This run uses the IHP SG13G2 PDK with a modified .lib file. The gates' delay, capacitance and power values were changed, so the results differ from those of the original IHP SG13G2. The other PDK files (.lef, .gds, wire RC) are unchanged.

**src/rtl/circular_fifo_rev2.sv**
```systemverilog
// Wrap-around single-clock FIFO with thresholds, sticky error flags and a registered read port.
// Define CIRCULAR_FIFO_FWFT_EN for a first-word fall-through (zero-latency) read port.
module circular_fifo_rev2 #(
    parameter int DATA_WIDTH    = 8,
    parameter int ADDR_WIDTH    = 2,
    parameter int RAM_DEPTH     = 1 << ADDR_WIDTH,
    parameter int AFULL_THRESH  = RAM_DEPTH - 1,
    parameter int AEMPTY_THRESH = 1
) (
    input  logic                  clk,
    input  logic                  reset_n,
    input  logic                  wr_cs,
    input  logic                  wr_en,
    input  logic [DATA_WIDTH-1:0] data_in,
    input  logic                  rd_cs,
    input  logic                  rd_en,
    input  logic                  clr_err,
    output logic [DATA_WIDTH-1:0] data_out,
    output logic                  data_valid,
    output logic                  full,
    output logic                  empty,
    output logic                  almost_full,
    output logic                  almost_empty,
    output logic                  overflow,
    output logic                  underflow,
    output logic [ADDR_WIDTH:0]   data_counter_out,
    output logic [ADDR_WIDTH-1:0] wr_pointer_out,
    output logic [ADDR_WIDTH-1:0] rd_pointer_out
);
    localparam logic [ADDR_WIDTH:0]   DEPTH_C = (ADDR_WIDTH + 1)'(RAM_DEPTH);
    localparam logic [ADDR_WIDTH:0]   CNT_ONE = 1;
    localparam logic [ADDR_WIDTH-1:0] PTR_ONE = 1;

    logic [DATA_WIDTH-1:0] mem_q [RAM_DEPTH];
    logic [ADDR_WIDTH-1:0] wr_ptr_q, wr_ptr_d, rd_ptr_q, rd_ptr_d;
    logic [ADDR_WIDTH:0]   count_q, count_d;
    logic                  ovf_q, ovf_d, udf_q, udf_d;
    logic                  wr_req, rd_req, wr_acc, rd_acc;

    assign full         = (count_q == DEPTH_C);
    assign empty        = (count_q == '0);
    assign almost_full  = (int'(count_q) >= AFULL_THRESH);
    assign almost_empty = (int'(count_q) <= AEMPTY_THRESH);

    assign wr_req = wr_cs & wr_en;
    assign rd_req = rd_cs & rd_en;
    assign rd_acc = rd_req & ~empty;
    // A read in the same cycle frees the slot a full FIFO would otherwise refuse.
    assign wr_acc = wr_req & (~full | rd_acc);

    always_comb begin
        wr_ptr_d = wr_ptr_q;
        rd_ptr_d = rd_ptr_q;
        count_d  = count_q;
        if (wr_acc) wr_ptr_d = wr_ptr_q + PTR_ONE;
        if (rd_acc) rd_ptr_d = rd_ptr_q + PTR_ONE;
        if (wr_acc && !rd_acc)      count_d = count_q + CNT_ONE;
        else if (rd_acc && !wr_acc) count_d = count_q - CNT_ONE;
        // Setting an error flag takes priority over clearing it.
        ovf_d = (ovf_q & ~clr_err) | (wr_req & ~wr_acc);
        udf_d = (udf_q & ~clr_err) | (rd_req & empty);
    end

    always_ff @(posedge clk or negedge reset_n) begin
        if (!reset_n) begin
            wr_ptr_q <= '0;
            rd_ptr_q <= '0;
            count_q  <= '0;
            ovf_q    <= 1'b0;
            udf_q    <= 1'b0;
        end else begin
            wr_ptr_q <= wr_ptr_d;
            rd_ptr_q <= rd_ptr_d;
            count_q  <= count_d;
            ovf_q    <= ovf_d;
            udf_q    <= udf_d;
        end
    end

    always_ff @(posedge clk) begin
        if (wr_acc) mem_q[wr_ptr_q] <= data_in;
    end

`ifdef CIRCULAR_FIFO_FWFT_EN
    assign data_out   = mem_q[rd_ptr_q];
    assign data_valid = ~empty;
`else
    logic [DATA_WIDTH-1:0] dout_q;
    logic                  dvld_q;

    always_ff @(posedge clk or negedge reset_n) begin
        if (!reset_n) begin
            dout_q <= '0;
            dvld_q <= 1'b0;
        end else begin
            dvld_q <= rd_acc;
            if (rd_acc) dout_q <= mem_q[rd_ptr_q];
        end
    end

    assign data_out   = dout_q;
    assign data_valid = dvld_q;
`endif

    assign overflow         = ovf_q;
    assign underflow        = udf_q;
    assign data_counter_out = count_q;
    assign wr_pointer_out   = wr_ptr_q;
    assign rd_pointer_out   = rd_ptr_q;
endmodule

```
**config.mk**
```make
export PLATFORM = ihp-sg13g2
export DESIGN_NAME = circular_fifo_rev2
export DESIGN_NICKNAME = d
export VERILOG_FILES = /design/src/rtl/circular_fifo_rev2.sv
export SDC_FILE = /design/constraint.sdc
export NUM_CORES = 1
export LEC_CHECK = 0
export BUFFER_PORTS_ARGS = -buffer_cell sg13g2_buf_2
export CORE_UTILIZATION = 35
export DETAILED_ROUTE_END_ITERATION = 16
export LIB_FILES = /design/modified/sg13g2_stdcell_typ_1p20V_25C.lib
export MAX_ROUTING_LAYER = Metal4
export SLEW_MARGIN = 20
export SYNTH_ARGS = -nofsm -noshare
export SYNTH_HDL_FRONTEND = slang
export SYNTH_SLANG_ARGS = --single-unit
```
**constraint.sdc**
```tcl
create_clock -name clk -period 1.38 [get_ports clk]
set_input_delay 0.138 -clock clk [delete_from_list [all_inputs] [get_ports clk]]
set_output_delay 0.138 -clock clk [all_outputs]
set_load 0.005 [all_outputs]
```
**ihp-sg13g2_excerpts/config.mk**
```make
# Excerpt of ihp-sg13g2/config.mk
# A value set with ?= is a default, which the design's own settings replace.
export DONT_USE_CELLS += \
sg13g2_lgcp_1 \
sg13g2_sighold \
sg13g2_slgcp_1 \
sg13g2_dfrbp_2
export CORE_MARGIN ?= 17.5
export PLACE_DENSITY ?= 0.65
export MIN_ROUTING_LAYER    ?= Metal2
export MAX_ROUTING_LAYER    ?= Metal5
```
**ihp-sg13g2_excerpts/tech.lef**
```lef
# Excerpt of ihp-sg13g2/lef/sg13g2_tech.lef
LAYER Metal1
  TYPE ROUTING ;
  DIRECTION HORIZONTAL ;
  PITCH 0.42 ;
  WIDTH 0.16 ;
END Metal1
LAYER Metal2
  TYPE ROUTING ;
  DIRECTION VERTICAL ;
  PITCH 0.48 ;
  WIDTH 0.20 ;
END Metal2
LAYER Metal3
  TYPE ROUTING ;
  DIRECTION HORIZONTAL ;
  PITCH 0.42 ;
  WIDTH 0.20 ;
END Metal3
LAYER Metal4
  TYPE ROUTING ;
  DIRECTION VERTICAL ;
  PITCH 0.48 ;
  WIDTH 0.20 ;
END Metal4
LAYER Metal5
  TYPE ROUTING ;
  DIRECTION HORIZONTAL ;
  PITCH 0.42 ;
  WIDTH 0.20 ;
END Metal5
# Excerpt of ihp-sg13g2/lef/sg13g2_stdcell.lef
SITE CoreSite
  CLASS CORE ;
  SIZE 0.48 BY 3.78 ;
END CoreSite
```
**ihp-sg13g2_excerpts/setRC.tcl**
```tcl
# Excerpt of ihp-sg13g2/setRC.tcl
# Resistance in kohm and capacitance in pF, per um of wire. Final timing uses extracted values instead.
set_layer_rc -layer Metal2 -resistance 2.53519E-03 -capacitance 1.69121E-04
set_layer_rc -layer Metal3 -resistance 1.54329E-03 -capacitance 1.82832E-04
set_layer_rc -layer Metal4 -resistance 6.31424E-04 -capacitance 1.66454E-04
set_layer_rc -layer Metal5 -resistance 6.84051E-04 -capacitance 8.57431E-05
set_wire_rc -signal -resistance 2.07259E-03 -capacitance 1.73072E-04
set_wire_rc -clock -resistance 2.48603E-03 -capacitance 1.44812E-04
```
**ihp-sg13g2_excerpts/modified/cells.lib**
```liberty
/* Modified .lib (not the original IHP SG13G2 values) */
/* Excerpt of the modified library that the flow read. It holds, for a selection of cell families,
   the type with the most instances after synthesis of the first run. Some cells of the worst setup
   path after layout of the first run are included. Delay tables are given for some arcs of that
   path, cut to the rows and columns near its slews and loads. Of an arc's conditions, only those
   that set its delay on the path are kept. Further tables are examples, with their first few index
   points only. Other cells, attributes and tables are omitted. */
/* /design/modified/sg13g2_stdcell_typ_1p20V_25C.lib (modified) */
library (sg13g2_stdcell_typ_1p20V_25C) {
  delay_model : table_lookup;
  capacitive_load_unit (1,pf);
  leakage_power_unit : "1pW";
  time_unit : "1ns";
  voltage_unit : "1V";
  nom_voltage : 1.2;
  power_lut_template (POWER_7x7ds1) {
    variable_1 : input_transition_time;
    variable_2 : total_output_net_capacitance;
  }
  lu_table_template (TIMING_DELAY_7x7ds1) {
    variable_1 : input_net_transition;
    variable_2 : total_output_net_capacitance;
  }
  power_lut_template (passive_POWER_7x1ds1) {
    variable_1 : input_transition_time;
  }
  cell (sg13g2_a21o_1) {
    area : 12.7008;
    cell_leakage_power : 137.718;
    pin (X) {
      direction : "output";
      function : "((A1*A2)+B1)";
      timing () {
        related_pin : "A1";
        timing_sense : positive_unate;
        timing_type : combinational;
        cell_rise (TIMING_DELAY_7x7ds1) {
          index_1 ("0.0186, 0.0966, 0.174");
          index_2 ("0.001, 0.0234, 0.039");
          values ( \
            "0.10823, 0.202956, 0.261934", \
            "0.156302, 0.251195, 0.310144", \
            "0.19037, 0.286768, 0.345763" \
          );
        }
      }
    }
    pin (A1) {
      direction : "input";
      capacitance : 0.002473;
    }
    pin (A2) {
      direction : "input";
      capacitance : 0.00255468;
    }
    pin (B1) {
      direction : "input";
      capacitance : 0.00239478;
    }
  }
  cell (sg13g2_and2_1) {
    area : 9.072;
    cell_leakage_power : 100.455;
    pin (X) {
      direction : "output";
      function : "(A*B)";
      timing () {
        related_pin : "A";
        timing_sense : positive_unate;
        timing_type : combinational;
        cell_rise (TIMING_DELAY_7x7ds1) {
          index_1 ("0.0186, 0.0966, 0.174");
          index_2 ("0.001, 0.0234, 0.039");
          values ( \
            "0.0722643, 0.147239, 0.194876", \
            "0.107351, 0.183387, 0.23094", \
            "0.130376, 0.207313, 0.255112" \
          );
        }
      }
    }
    pin (A) {
      direction : "input";
      capacitance : 0.00254256;
    }
    pin (B) {
      direction : "input";
      capacitance : 0.00253612;
    }
  }
  cell (sg13g2_buf_2) {
    area : 9.072;
    pin (X) {
      direction : "output";
      function : "A";
      timing () {
        related_pin : "A";
        timing_sense : positive_unate;
        timing_type : combinational;
        cell_rise (TIMING_DELAY_7x7ds1) {
          index_1 ("0.0966, 0.174, 0.3294");
          index_2 ("0.001, 0.0468");
          values ( \
            "0.127171, 0.224023", \
            "0.160117, 0.258983", \
            "0.207797, 0.312415" \
          );
        }
      }
    }
    pin (A) {
      direction : "input";
      capacitance : 0.00204302;
    }
  }
  cell (sg13g2_buf_8) {
    area : 23.5872;
    cell_leakage_power : 706.544;
    pin (X) {
      direction : "output";
      function : "A";
      internal_power () {
        related_pin : "A";
        rise_power (POWER_7x7ds1) {
          index_1 ("0.0186, 0.0966, 0.174");
          index_2 ("0.001, 0.1872, 0.312");
          values ( \
            "0.024727, 0.027555, 0.0276981", \
            "0.0242399, 0.0261968, 0.0268734", \
            "0.0245443, 0.0257872, 0.0259417" \
          );
        }
      }
    }
    pin (A) {
      direction : "input";
      capacitance : 0.00668131;
    }
  }
  cell (sg13g2_dfrbpq_1) {
    area : 48.9888;
    cell_leakage_power : 581.988;
    pin (Q) {
      direction : "output";
      function : "IQ";
    }
    pin (CLK) {
      direction : "input";
      capacitance : 0.00282507;
      internal_power () {
        rise_power (passive_POWER_7x1ds1) {
          index_1 ("0.0186, 0.0966, 0.174");
          values ( \
            "0.0079537, 0.00767556, 0.00769457" \
          );
        }
      }
    }
    pin (D) {
      direction : "input";
      capacitance : 0.00144801;
    }
    pin (RESET_B) {
      direction : "input";
      capacitance : 0.00518839;
    }
    ff (IQ,IQN) {
      clear : "RESET_B'";
      clocked_on : "CLK";
      next_state : "D";
    }
  }
  cell (sg13g2_dfrbpq_2) {
    area : 50.8032;
    pin (Q) {
      direction : "output";
      function : "IQ";
      timing () {
        related_pin : "CLK";
        timing_sense : non_unate;
        timing_type : rising_edge;
        cell_rise (TIMING_DELAY_7x7ds1) {
          index_1 ("0.0186, 0.0966, 0.174");
          index_2 ("0.001, 0.0468");
          values ( \
            "0.314861, 0.449781", \
            "0.385453, 0.520356", \
            "0.433744, 0.568617" \
          );
        }
      }
    }
    pin (CLK) {
      direction : "input";
      capacitance : 0.00283464;
    }
    pin (D) {
      direction : "input";
      capacitance : 0.00145175;
    }
    pin (RESET_B) {
      direction : "input";
      capacitance : 0.00523333;
    }
    ff (IQ,IQN) {
      clear : "RESET_B'";
      clocked_on : "CLK";
      next_state : "D";
    }
  }
  cell (sg13g2_inv_1) {
    area : 5.4432;
    cell_leakage_power : 43.4722;
    pin (Y) {
      direction : "output";
      function : "!(A)";
      timing () {
        related_pin : "A";
        timing_sense : negative_unate;
        timing_type : combinational;
        cell_rise (TIMING_DELAY_7x7ds1) {
          index_1 ("0.0186, 0.0966");
          index_2 ("0.001, 0.0234, 0.039");
          values ( \
            "0.0294075, 0.121403, 0.183236", \
            "0.0569618, 0.182152, 0.246449" \
          );
        }
      }
    }
    pin (A) {
      direction : "input";
      capacitance : 0.00197854;
    }
  }
  cell (sg13g2_mux2_1) {
    area : 18.144;
    cell_leakage_power : 157.657;
    pin (X) {
      direction : "output";
      function : "(!S*A0)+(S*A1)";
      timing () {
        related_pin : "S";
        timing_sense : negative_unate;
        timing_type : combinational;
        when : "(A0 * !A1)";
        cell_fall (TIMING_DELAY_7x7ds1) {
          index_1 ("0.0186, 0.0966, 0.174");
          index_2 ("0.001, 0.0234");
          values ( \
            "0.146923, 0.216965", \
            "0.182312, 0.252277", \
            "0.204862, 0.274702" \
          );
        }
      }
      internal_power () {
        related_pin : "S";
        rise_power (POWER_7x7ds1) {
          index_1 ("0.0186, 0.0966");
          index_2 ("0.001, 0.0234");
          values ( \
            "0.00916754, 0.00955194", \
            "0.00907528, 0.0094402" \
          );
        }
      }
    }
    pin (A0) {
      direction : "input";
      capacitance : 0.00228005;
    }
    pin (A1) {
      direction : "input";
      capacitance : 0.00236538;
    }
    pin (S) {
      direction : "input";
      capacitance : 0.00414125;
    }
  }
  cell (sg13g2_nand2_1) {
    area : 7.2576;
    cell_leakage_power : 56.0595;
    pin (Y) {
      direction : "output";
      function : "!(A*B)";
    }
    pin (A) {
      direction : "input";
      capacitance : 0.00207787;
    }
    pin (B) {
      direction : "input";
      capacitance : 0.00214425;
    }
  }
  cell (sg13g2_nand2b_2) {
    area : 14.5152;
    pin (Y) {
      direction : "output";
      function : "!(!A_N*B)";
      timing () {
        related_pin : "A_N";
        timing_sense : positive_unate;
        timing_type : combinational;
        cell_rise (TIMING_DELAY_7x7ds1) {
          index_1 ("0.0186, 0.0966");
          index_2 ("0.001, 0.0468");
          values ( \
            "0.0719744, 0.144404", \
            "0.113753, 0.186848" \
          );
        }
      }
    }
    pin (A_N) {
      direction : "input";
      capacitance : 0.00158377;
    }
    pin (B) {
      direction : "input";
      capacitance : 0.00404328;
    }
  }
  cell (sg13g2_nor2_1) {
    area : 7.2576;
    cell_leakage_power : 68.8265;
    pin (Y) {
      direction : "output";
      function : "!(A+B)";
    }
    pin (A) {
      direction : "input";
      capacitance : 0.00203726;
    }
    pin (B) {
      direction : "input";
      capacitance : 0.00195577;
    }
  }
  cell (sg13g2_nor3_2) {
    area : 16.3296;
    pin (Y) {
      direction : "output";
      function : "!(A+B+C)";
      timing () {
        related_pin : "B";
        timing_sense : negative_unate;
        timing_type : combinational;
        cell_fall (TIMING_DELAY_7x7ds1) {
          index_1 ("0.0186, 0.0966");
          index_2 ("0.001, 0.0468, 0.078");
          values ( \
            "0.0278159, 0.0845704, 0.121725", \
            "0.0567234, 0.134723, 0.174514" \
          );
        }
      }
    }
    pin (A) {
      direction : "input";
      capacitance : 0.00385899;
    }
    pin (B) {
      direction : "input";
      capacitance : 0.00385371;
    }
    pin (C) {
      direction : "input";
      capacitance : 0.00373314;
    }
  }
  cell (sg13g2_o21ai_1) {
    area : 9.072;
    cell_leakage_power : 65.8528;
    pin (Y) {
      direction : "output";
      function : "!((A1+A2)*B1)";
      timing () {
        related_pin : "A1";
        timing_sense : negative_unate;
        timing_type : combinational;
        cell_rise (TIMING_DELAY_7x7ds1) {
          index_1 ("0.0186, 0.0966, 0.174");
          index_2 ("0.001, 0.0234, 0.039");
          values ( \
            "0.0909044, 0.304133, 0.450138", \
            "0.129674, 0.348204, 0.494594", \
            "0.154882, 0.38592, 0.532847" \
          );
        }
      }
    }
    pin (A1) {
      direction : "input";
      capacitance : 0.00316926;
    }
    pin (A2) {
      direction : "input";
      capacitance : 0.00314016;
    }
    pin (B1) {
      direction : "input";
      capacitance : 0.00301705;
    }
  }
  cell (sg13g2_tiehi) {
    area : 7.2576;
    cell_leakage_power : 31.3557;
    pin (L_HI) {
      direction : "output";
      function : "1";
    }
  }
  cell (sg13g2_xnor2_1) {
    area : 14.5152;
    cell_leakage_power : 136.337;
    pin (Y) {
      direction : "output";
      function : "!(A^B)";
      timing () {
        related_pin : "A";
        timing_sense : non_unate;
        timing_type : combinational;
        cell_rise (TIMING_DELAY_7x7ds1) {
          index_1 ("0.0186, 0.0966");
          index_2 ("0.001, 0.0234");
          values ( \
            "0.0799623, 0.27403", \
            "0.120449, 0.321317" \
          );
        }
      }
    }
    pin (A) {
      direction : "input";
      capacitance : 0.00522826;
    }
    pin (B) {
      direction : "input";
      capacitance : 0.00473213;
    }
  }
}
```
(results with the modified .lib)
## Cells and area after synthesis of the first run, for the excerpt's cell types

Instances and area:

| library cell | number | total area (um^2) |
|---|---|---|
| dfrbpq_1 | 50 | 2449.4 |
| mux2_1 | 41 | 743.9 |
| buf_8 | 6 | 141.5 |
| nand2_1 | 6 | 43.5 |
| nor2_1 | 6 | 43.5 |
| o21ai_1 | 5 | 45.4 |
| nor3_2 | 4 | 65.3 |
| inv_1 | 4 | 21.8 |
| and2_1 | 3 | 27.2 |
| xnor2_1 | 2 | 29.0 |
| a21o_1 | 2 | 25.4 |
| nand2b_2 | 1 | 14.5 |
| buf_2 | 1 | 9.1 |
| tiehi | 1 | 7.3 |
| types not in the excerpt (13) | 24 | 504.4 |
| all cells | 156 | 4171.3 |

## Cell delays on the worst setup path of the routed design of the first run

Extracted parasitics: loads include the wires, and delays are computed at the effective capacitance, not at the whole load.

- Path kind: register to register
- Launch clock arrival: 0.3319 ns

Arcs:

| library cell | timing arc | edges | input wire delay (ns) | input slew (ns) | load capacitance (pF) | cell delay (ns) |
|---|---|---|---|---|---|---|
| dfrbpq_2 | CLK->Q | rise->rise | 0.0000 | 0.0676 | 0.0130 | 0.3945 |
| nand2b_2 | A_N->Y | rise->rise | 0.0001 | 0.0751 | 0.0084 | 0.1141 |
| nor3_2 | B->Y | rise->fall | 0.0000 | 0.0382 | 0.0216 | 0.0629 |
| nor4_2 | D->Y | fall->rise | 0.0003 | 0.0641 | 0.0166 | 0.1834 |
| buf_2 | A->X | rise->rise | 0.0003 | 0.2165 | 0.0236 | 0.2225 |
| mux2_1 | S->X | rise->fall | 0.0003 | 0.0857 | 0.0020 | 0.1806 |

- Arrival: 1.4910 ns
- Required time: 1.5089 ns
- Path slack: 0.0179 ns

(results with the modified .lib)
==> results by group, run 1 <==
Route
  • Detail Route Antenna Nets: 0
  • Routed wl Metal4: 44 µm
  • Final wirelength: 6880 µm
  • Metal3 routed WL: 3110 µm
  • Metal2 WL: 3720 µm
  • Drt pass-1 iters: 4
  • Via/cell ratio: 5.45
  • Remaining DRCs: 0
  • WL per Instance: 26.3 µm
  • DR iter-0 viols: 54
  • Vias after detailed routing: 1423

Critical path
  • CP required: 1.51 ns
  • Crit path DAT: 1.49 ns
  • Crit. End Element: flip-flop
  • CP max FO: 5
  • CP startpoint kind: flip-flop
  • Critical path type: reg2reg

Logic synthesis
  • FF+latch count, synth: 50
  • Post-synthesis sequential area ratio: 0.587
  • Leading post-synthesis cells by cell area: dfrbpq_1, mux2_1, mux4_1
  • Post-synth top area share: 0.587
  • Main synth FF type: dfrbpq_1
  • Synth Instances: 156
  • Synth cell types: 27
  • Yosys warns: 1
  • Biggest area consumer among synthesized cells: dfrbpq_1
  • Syn avg cell area: 26.7 µm²
  • Mapped Area: 0.00417 mm²

Pwr
  • Maximum VDD drop: 6010 µV
  • Internal power: 3.19 mW
  • Leak pwr: 258 nW
  • Sequential power share: 0.544
  • Clock power frac: 0.141
  • PwrDens: 818 mW/mm²
  • Switching fraction of total power: 0.238
  • Gate power share: 0.315
  • Net Sw Power: 997 µW

STA
  • Worst Skew: 0.00363 ns
  • Slew @ Worst Pin: 0.216 ns
  • Relative max-transition margin: 0.914
  • Final hold violation count: 0
  • Max-fanout violation count: 0
  • Final worst slack: 0.0179 ns
  • Final Max Slew Viols: 0
  • Fmax: 734 MHz
  • TNS Setup: 0 ns
  • Tcrit/Tclk final: 0.987
  • Setup-failing EPs final: 0
  • Final Critical Period: 1.36 ns
  • RSZ-0062 raised after global routing: yes

Finish
  • Area delta synth->final: 22.7%
  • Final Net Count: 272
  • Commonest non-fill, non-tap cell in the layout: buf_2
  • Most frequent cells in the layout: buf_2, dfrbpq_1, mux2_1
  • Share of layout cells above drive strength 1: 0.310
  • N_diodes: 0

Die
  • Initial Util: 0.363
  • Core area: 0.0115 mm²
  • I/O Pins: 37
  • Well-tap cell count: 0
  • Die X: 144 µm
  • DIE AREA: 0.0208 mm²
  • FP Rows: 28
  • Die Y-Extent: 144 µm

Place
  • I/O Buffers: 36
  • Pre-CTS WS: -0.0407 ns
  • Detailed Place HPWL: 5190 µm
  • Final GP Congestion: 0.582

GRT
  • Global-route wire length before repair: 10500 µm
  • Vias in the first global route: 1568
  • Pin count of the biggest net entering global routing: 9
  • Overflow after GRT: 0
  • Aggregate global-route resource usage: 0.0653
  • Initial antenna violation count: 0

Clock network
  • Worst skew pair latency: 0.33 ns
  • Clock sinks: 50
  • CTS clk-pin slew, worst paths: 0.07 ns
  • H-Tree Depth: 3
  • Clock tree buffer depth: 2
  • CTS tree: done
  • Cts bufs inserted: 9
  • Clock Root Buffer: buf_4

Run
  • Max_cap viols: 0

Outcome
  • Status: completed

Min path
  • Hold WC Path Type: in2reg
-- through the flow --
step	util	total power [mW]	hold slack [ns]	cell area, µm²	instances
2_1_floorplan	-	3.18	0.311	4400	187
3_3_place_gp	0.415	3.56	0.422	4760	242
3_5_place_dp	0.415	3.59	0.424	4760	242
4_1_cts	0.435	4.19	0.0483	4990	257
5_1_grt	0.446	4.46	0.0153	5120	261
6_report	0.446	4.19	0.0658	5120	261
-- metal layers --
metal   share of wire  vias up  global-route usage
Metal5              0        -                   -
Metal4         0.0064        0                   0
Metal3           0.45        9              0.0784
Metal2           0.54      632               0.113
Metal1              -      782                   -
-- cell usage after synthesis, types with 3 or more instances --
master and number:
dfrbpq_1 50, mux2_1 41, mux4_1 8, buf_8 6
nand2_1 6, nor2_1 6, o21ai_1 5, inv_1 4
nor3_2 4, and2_1 3
-- final cells by class --
type	count	area, µm²
Timing Repair Buffer	68	666
Tie cell	32	232
Multi-Input combinational cell	92	1520
Clock buffer	15	218
Inverter	4	21.8
Sequential cell	50	2460
Fill cell	676	6360
-- power by group through the flow --
stage	combinational, mW	clock (mW)	sequential (mW)
finish	1.32	0.591	2.28
floorplan	0.929	0	2.25
global placement	1.26	0	2.30
global route	1.46	0.667	2.34
detailed placement	1.29	0	2.31
CTS	1.30	0.611	2.28
-- sequential cells by signal, summed over array words and instances (netlist names) --
| register | count |
|---|---|
| mem_q | 32 |
| data_out | 8 |
| data_counter_out | 3 |
| rd_pointer_out | 2 |
| wr_pointer_out | 2 |
| data_valid | 1 |
| overflow | 1 |
| underflow | 1 |
-- timing repair --
item / CTS / global route
endpoints found under the setup margin: 20 / 46
hold buffers: 0 / 0
hold endpoints to repair: 0 / 0
pin swaps: 0 / 2
setup buffers: 0 / 4
gates resized for setup: 5 / 19
-- logic make-up (layout without fill, tap and decap cells) --
kind of cell | after synthesis | count (layout) | synth area share
and+or+nand+nor | 28 | 28 | 0.0718
other | 1 | 32 | 0.00174
DFF | 50 | 50 | 0.587
AOI/OAI and AO/OA | 11 | 11 | 0.0274
buffers and inverters | 13 | 87 | 0.0465
muxes | 49 | 49 | 0.251
xor gates and xnor gates | 4 | 4 | 0.0139
-- path summary, 6_finish.rpt --
kind | startpoint | cells past startpoint | slack (ns) | endpoint
max in group asynchronous | reset_n | 2 | 0.83 | data_out[4]
hold reg to reg | data_out[6] | 1 | 0.53 | data_out[6]
setup / recovery | data_counter_out[0] | 5 | 0.02 | mem_q[2][6]
min in group asynchronous | reset_n | 1 | 0.19 | wr_pointer_out[1]
setup reg to reg | data_counter_out[0] | 5 | 0.02 | mem_q[2][6]
hold / removal | data_in[3] | 2 | 0.07 | mem_q[1][3]
-- worst max-delay path, cell delays in order, from the launching register on --
cell and delay, ns:
dfrbpq_2 0.39, nand2b_2 0.11, nor3_2 0.06, nor4_2 0.18, buf_2 0.22, mux2_1 0.18
No activity file was read; power rests on OpenSTA's default activity.
==> inputs of run 2 (changes only) <==
--- a/config.mk
+++ b/config.mk
@@ -10,6 +10,7 @@
 export DETAILED_ROUTE_END_ITERATION = 16
 export LIB_FILES = /design/modified/sg13g2_stdcell_typ_1p20V_25C.lib
 export MAX_ROUTING_LAYER = Metal4
+export SETUP_SLACK_MARGIN = 0.02
 export SLEW_MARGIN = 20
 export SYNTH_ARGS = -nofsm -noshare
 export SYNTH_HDL_FRONTEND = slang
(results with the modified .lib)
==> run 2 against run 1 <==
  * Critical path depth is the same
  * Cell area increased by 0.57%
  * Clock skew grew 0.0014 ns
  * Sequential power hardly changed
  * Sequential share of layout area fell by 0.24 points
  * Core utilization up 0.25 points
  * Combinational power about the same
  * Maximum frequency grew 0.60%
  * First-iteration DRC count grew 33%
  * Hold slack worse by 0.0014 ns
  * Setup slack better by 0.0081 ns
  * Register-to-register slack barely moved
  * Critical path type unchanged
  * Largest cell class unchanged
==> results by group, run 2 (synthesized netlist as in run 1, its figures left out) <==
Outcome
  • Status: completed

STA
  • Setup-failing EPs final: 0 (unchanged)
  • Tcrit/Tclk final: 0.981 (-0.00587)
  • Slew @ Worst Pin: 0.214 ns (-0.00252 ns)
  • Final Max Slew Viols: 0 (unchanged)
  • RSZ-0062 raised after global routing: yes
  • Final hold violation count: 0 (unchanged)
  • Max-fanout violation count: 0 (unchanged)
  • Fmax: 739 MHz (+0.60%)
  • Final worst slack: 0.0260 ns (+0.00811 ns)
  • Relative max-transition margin: 0.915 (+0.00100)
  • Final Critical Period: 1.35 ns (-0.00811 ns)
  • Worst Skew: 0.00500 ns (+0.00137 ns)

Clock network
  • Clock tree buffer depth: 2 (unchanged)
  • Clock Root Buffer: buf_4
  • Hold-fix buffers, CTS: 0 (unchanged)
  • Worst skew pair latency: 0.33 ns (about the same)
  • CTS clk-pin slew, worst paths: 0.07 ns (about the same)
  • Cts bufs inserted: 9 (unchanged)
  • Clock sinks: 50 (unchanged)
  • CTS tree: done
  • H-Tree Depth: 3 (unchanged)

Route
  • Detail Route Antenna Nets: 0 (unchanged)
  • DR iter-0 viols: 72 (+33%)
  • Remaining DRCs: 0 (unchanged)
  • Via/cell ratio: 5.51 (+1.1%)
  • WL per Instance: 26.6 µm (+0.88%)
  • Drt pass-1 iters: 3 (-1)
  • Final wirelength: 7020 µm (+2.0%)
  • Vias after detailed routing: 1455 (+2.2%)

Critical path
  • CP required: 1.51 ns (about the same)
  • Critical path type: reg2reg
  • Worst Reg-to-Reg Cells: 5 (unchanged)
  • CP startpoint kind: flip-flop
  • FF-to-FF Start: data_counter_out[0]
  • Crit. End Element: flip-flop
  • R2r setup slk: 0.03 ns (about the same)
  • Crit path DAT: 1.48 ns (about the same)
  • CP max FO: 5 (unchanged)
  • R2R Path End: mem_q[2][0]

GRT
  • Pin count of the biggest net entering global routing: 9 (unchanged)
  • Global-route wire length before repair: 10500 µm (+0.21%)
  • Aggregate global-route resource usage: 0.0654 (+0.000132)
  • Vias in the first global route: 1576 (+0.51%)
  • Overflow after GRT: 0 (unchanged)
  • Initial antenna violation count: 0 (unchanged)

Min path
  • Hold Crit Start: clr_err
  • Hold WC Path Type: in2reg
  • Hold EP: underflow
  • Hold depth: 3 (+1)

Pwr
  • Leak pwr: 257 nW (-0.28%)
  • PwrDens: 819 mW/mm² (about the same)
  • Power Total: 4.22 mW (+0.66%)
  • Maximum VDD drop: 6880 µV (+14%)

Finish
  • Biggest register: mem_q
  • Largest register FFs: 32 (unchanged)
  • Area delta synth->final: 23.4%
  • Final Net Count: 275 (+1.1%)
  • Most frequent cells in the layout: buf_2, dfrbpq_1, mux2_1
  • Share of layout cells above drive strength 1: 0.311 (about the same)
  • N_diodes: 0 (unchanged)
  • Commonest non-fill, non-tap cell in the layout: buf_2

Die
  • Core area: 0.0115 mm² (unchanged)
  • FP Rows: 28 (unchanged)
  • Die Y-Extent: 144 µm (unchanged)
  • Well-tap cell count: 0 (unchanged)
  • Die X: 144 µm (unchanged)
  • I/O Pins: 37 (unchanged)
  • DIE AREA: 0.0208 mm² (unchanged)
  • Initial Util: 0.363 (unchanged)

Place
  • Detailed Place HPWL: 5190 µm (unchanged)
  • Final GP Congestion: 0.582 (unchanged)
  • I/O Buffers: 36 (unchanged)
  • Pre-CTS WS: -0.0407 ns (unchanged)

Run
  • Max_cap viols: 0 (unchanged)
-- run 2: cell types whose count changed in the layout (fill, tap and decap cells not counted), sizes merged --
| cell | before | now |
|---|---|---|
| buf | 83 | 86 |
-- run 2: metrics by stage --
| stage | TNS (ns) | hold WS [ns] | utilization | cells | area (µm²) |
|---|---|---|---|---|---|
| after floorplan | 0 | 0.311 | - | 187 | 4400 |
| after global routing | -0.914 | 0.0153 | 0.448 | 264 | 5150 |
| after global placement | 0 | 0.422 | 0.415 | 242 | 4760 |
| after detailed placement | -0.0863 | 0.424 | 0.415 | 242 | 4760 |
| final | 0 | 0.0644 | 0.448 | 264 | 5150 |
| after CTS | 0 | 0.0482 | 0.437 | 260 | 5020 |
-- run 2: critical path, cell delays in order, from the launching register on --
cell      delay, ns
dfrbpq_2       0.39
nand2b_2       0.11
nor3_2         0.07
nor4_2         0.16
buf_4          0.24
mux2_1         0.18
-- run 2: worst max path at each step --
| stage | cells after the start | slack, ns | end | start |
|---|---|---|---|---|
| floorplan | 5 | 0.08 | mem_q[2][0] | data_counter_out[0] |
| global placement | 3 | 0.02 | mem_q[3][7] | data_counter_out[1] |
| detailed placement | 4 | -0.04 | data_counter_out[2] | data_counter_out[1] |
| CTS | 2 | 0.03 | rd_pointer_out[1] | rd_pointer_out[1] |
| global route | 4 | -0.07 | empty | data_counter_out[0] |
| finish | 5 | 0.03 | mem_q[2][0] | data_counter_out[0] |
-- run 2: layer usage --
layer	wire length [µm]	vias to the layer above	global-route usage
Metal3	3150	10	0.0784
Metal5	0	-	-
Metal1	-	788	-
Metal2	3810	657	0.114
Metal4	54	0	0
-- run 2: repair_timing --
action	CTS	global route
pin swaps	1	2
gates resized for setup	8	18
gates cloned	0	0
setup buffers	3	4
endpoints found under the setup margin	22	47
-- run 2: cell type report --
type / instances / area (µm²)
Sequential cell: 50 / 2460
Multi-Input combinational cell: 92 / 1520
Fill cell: 674 / 6330
Tie cell: 32 / 232
Clock buffer: 15 / 218
Timing Repair Buffer: 71 / 693
Inverter: 4 / 21.8
-- run 2: power by group --
group | switching, mW | internal [mW]
sequential | 0.204 | 2.07
combinational | 0.478 | 0.867
clock | 0.330 | 0.264
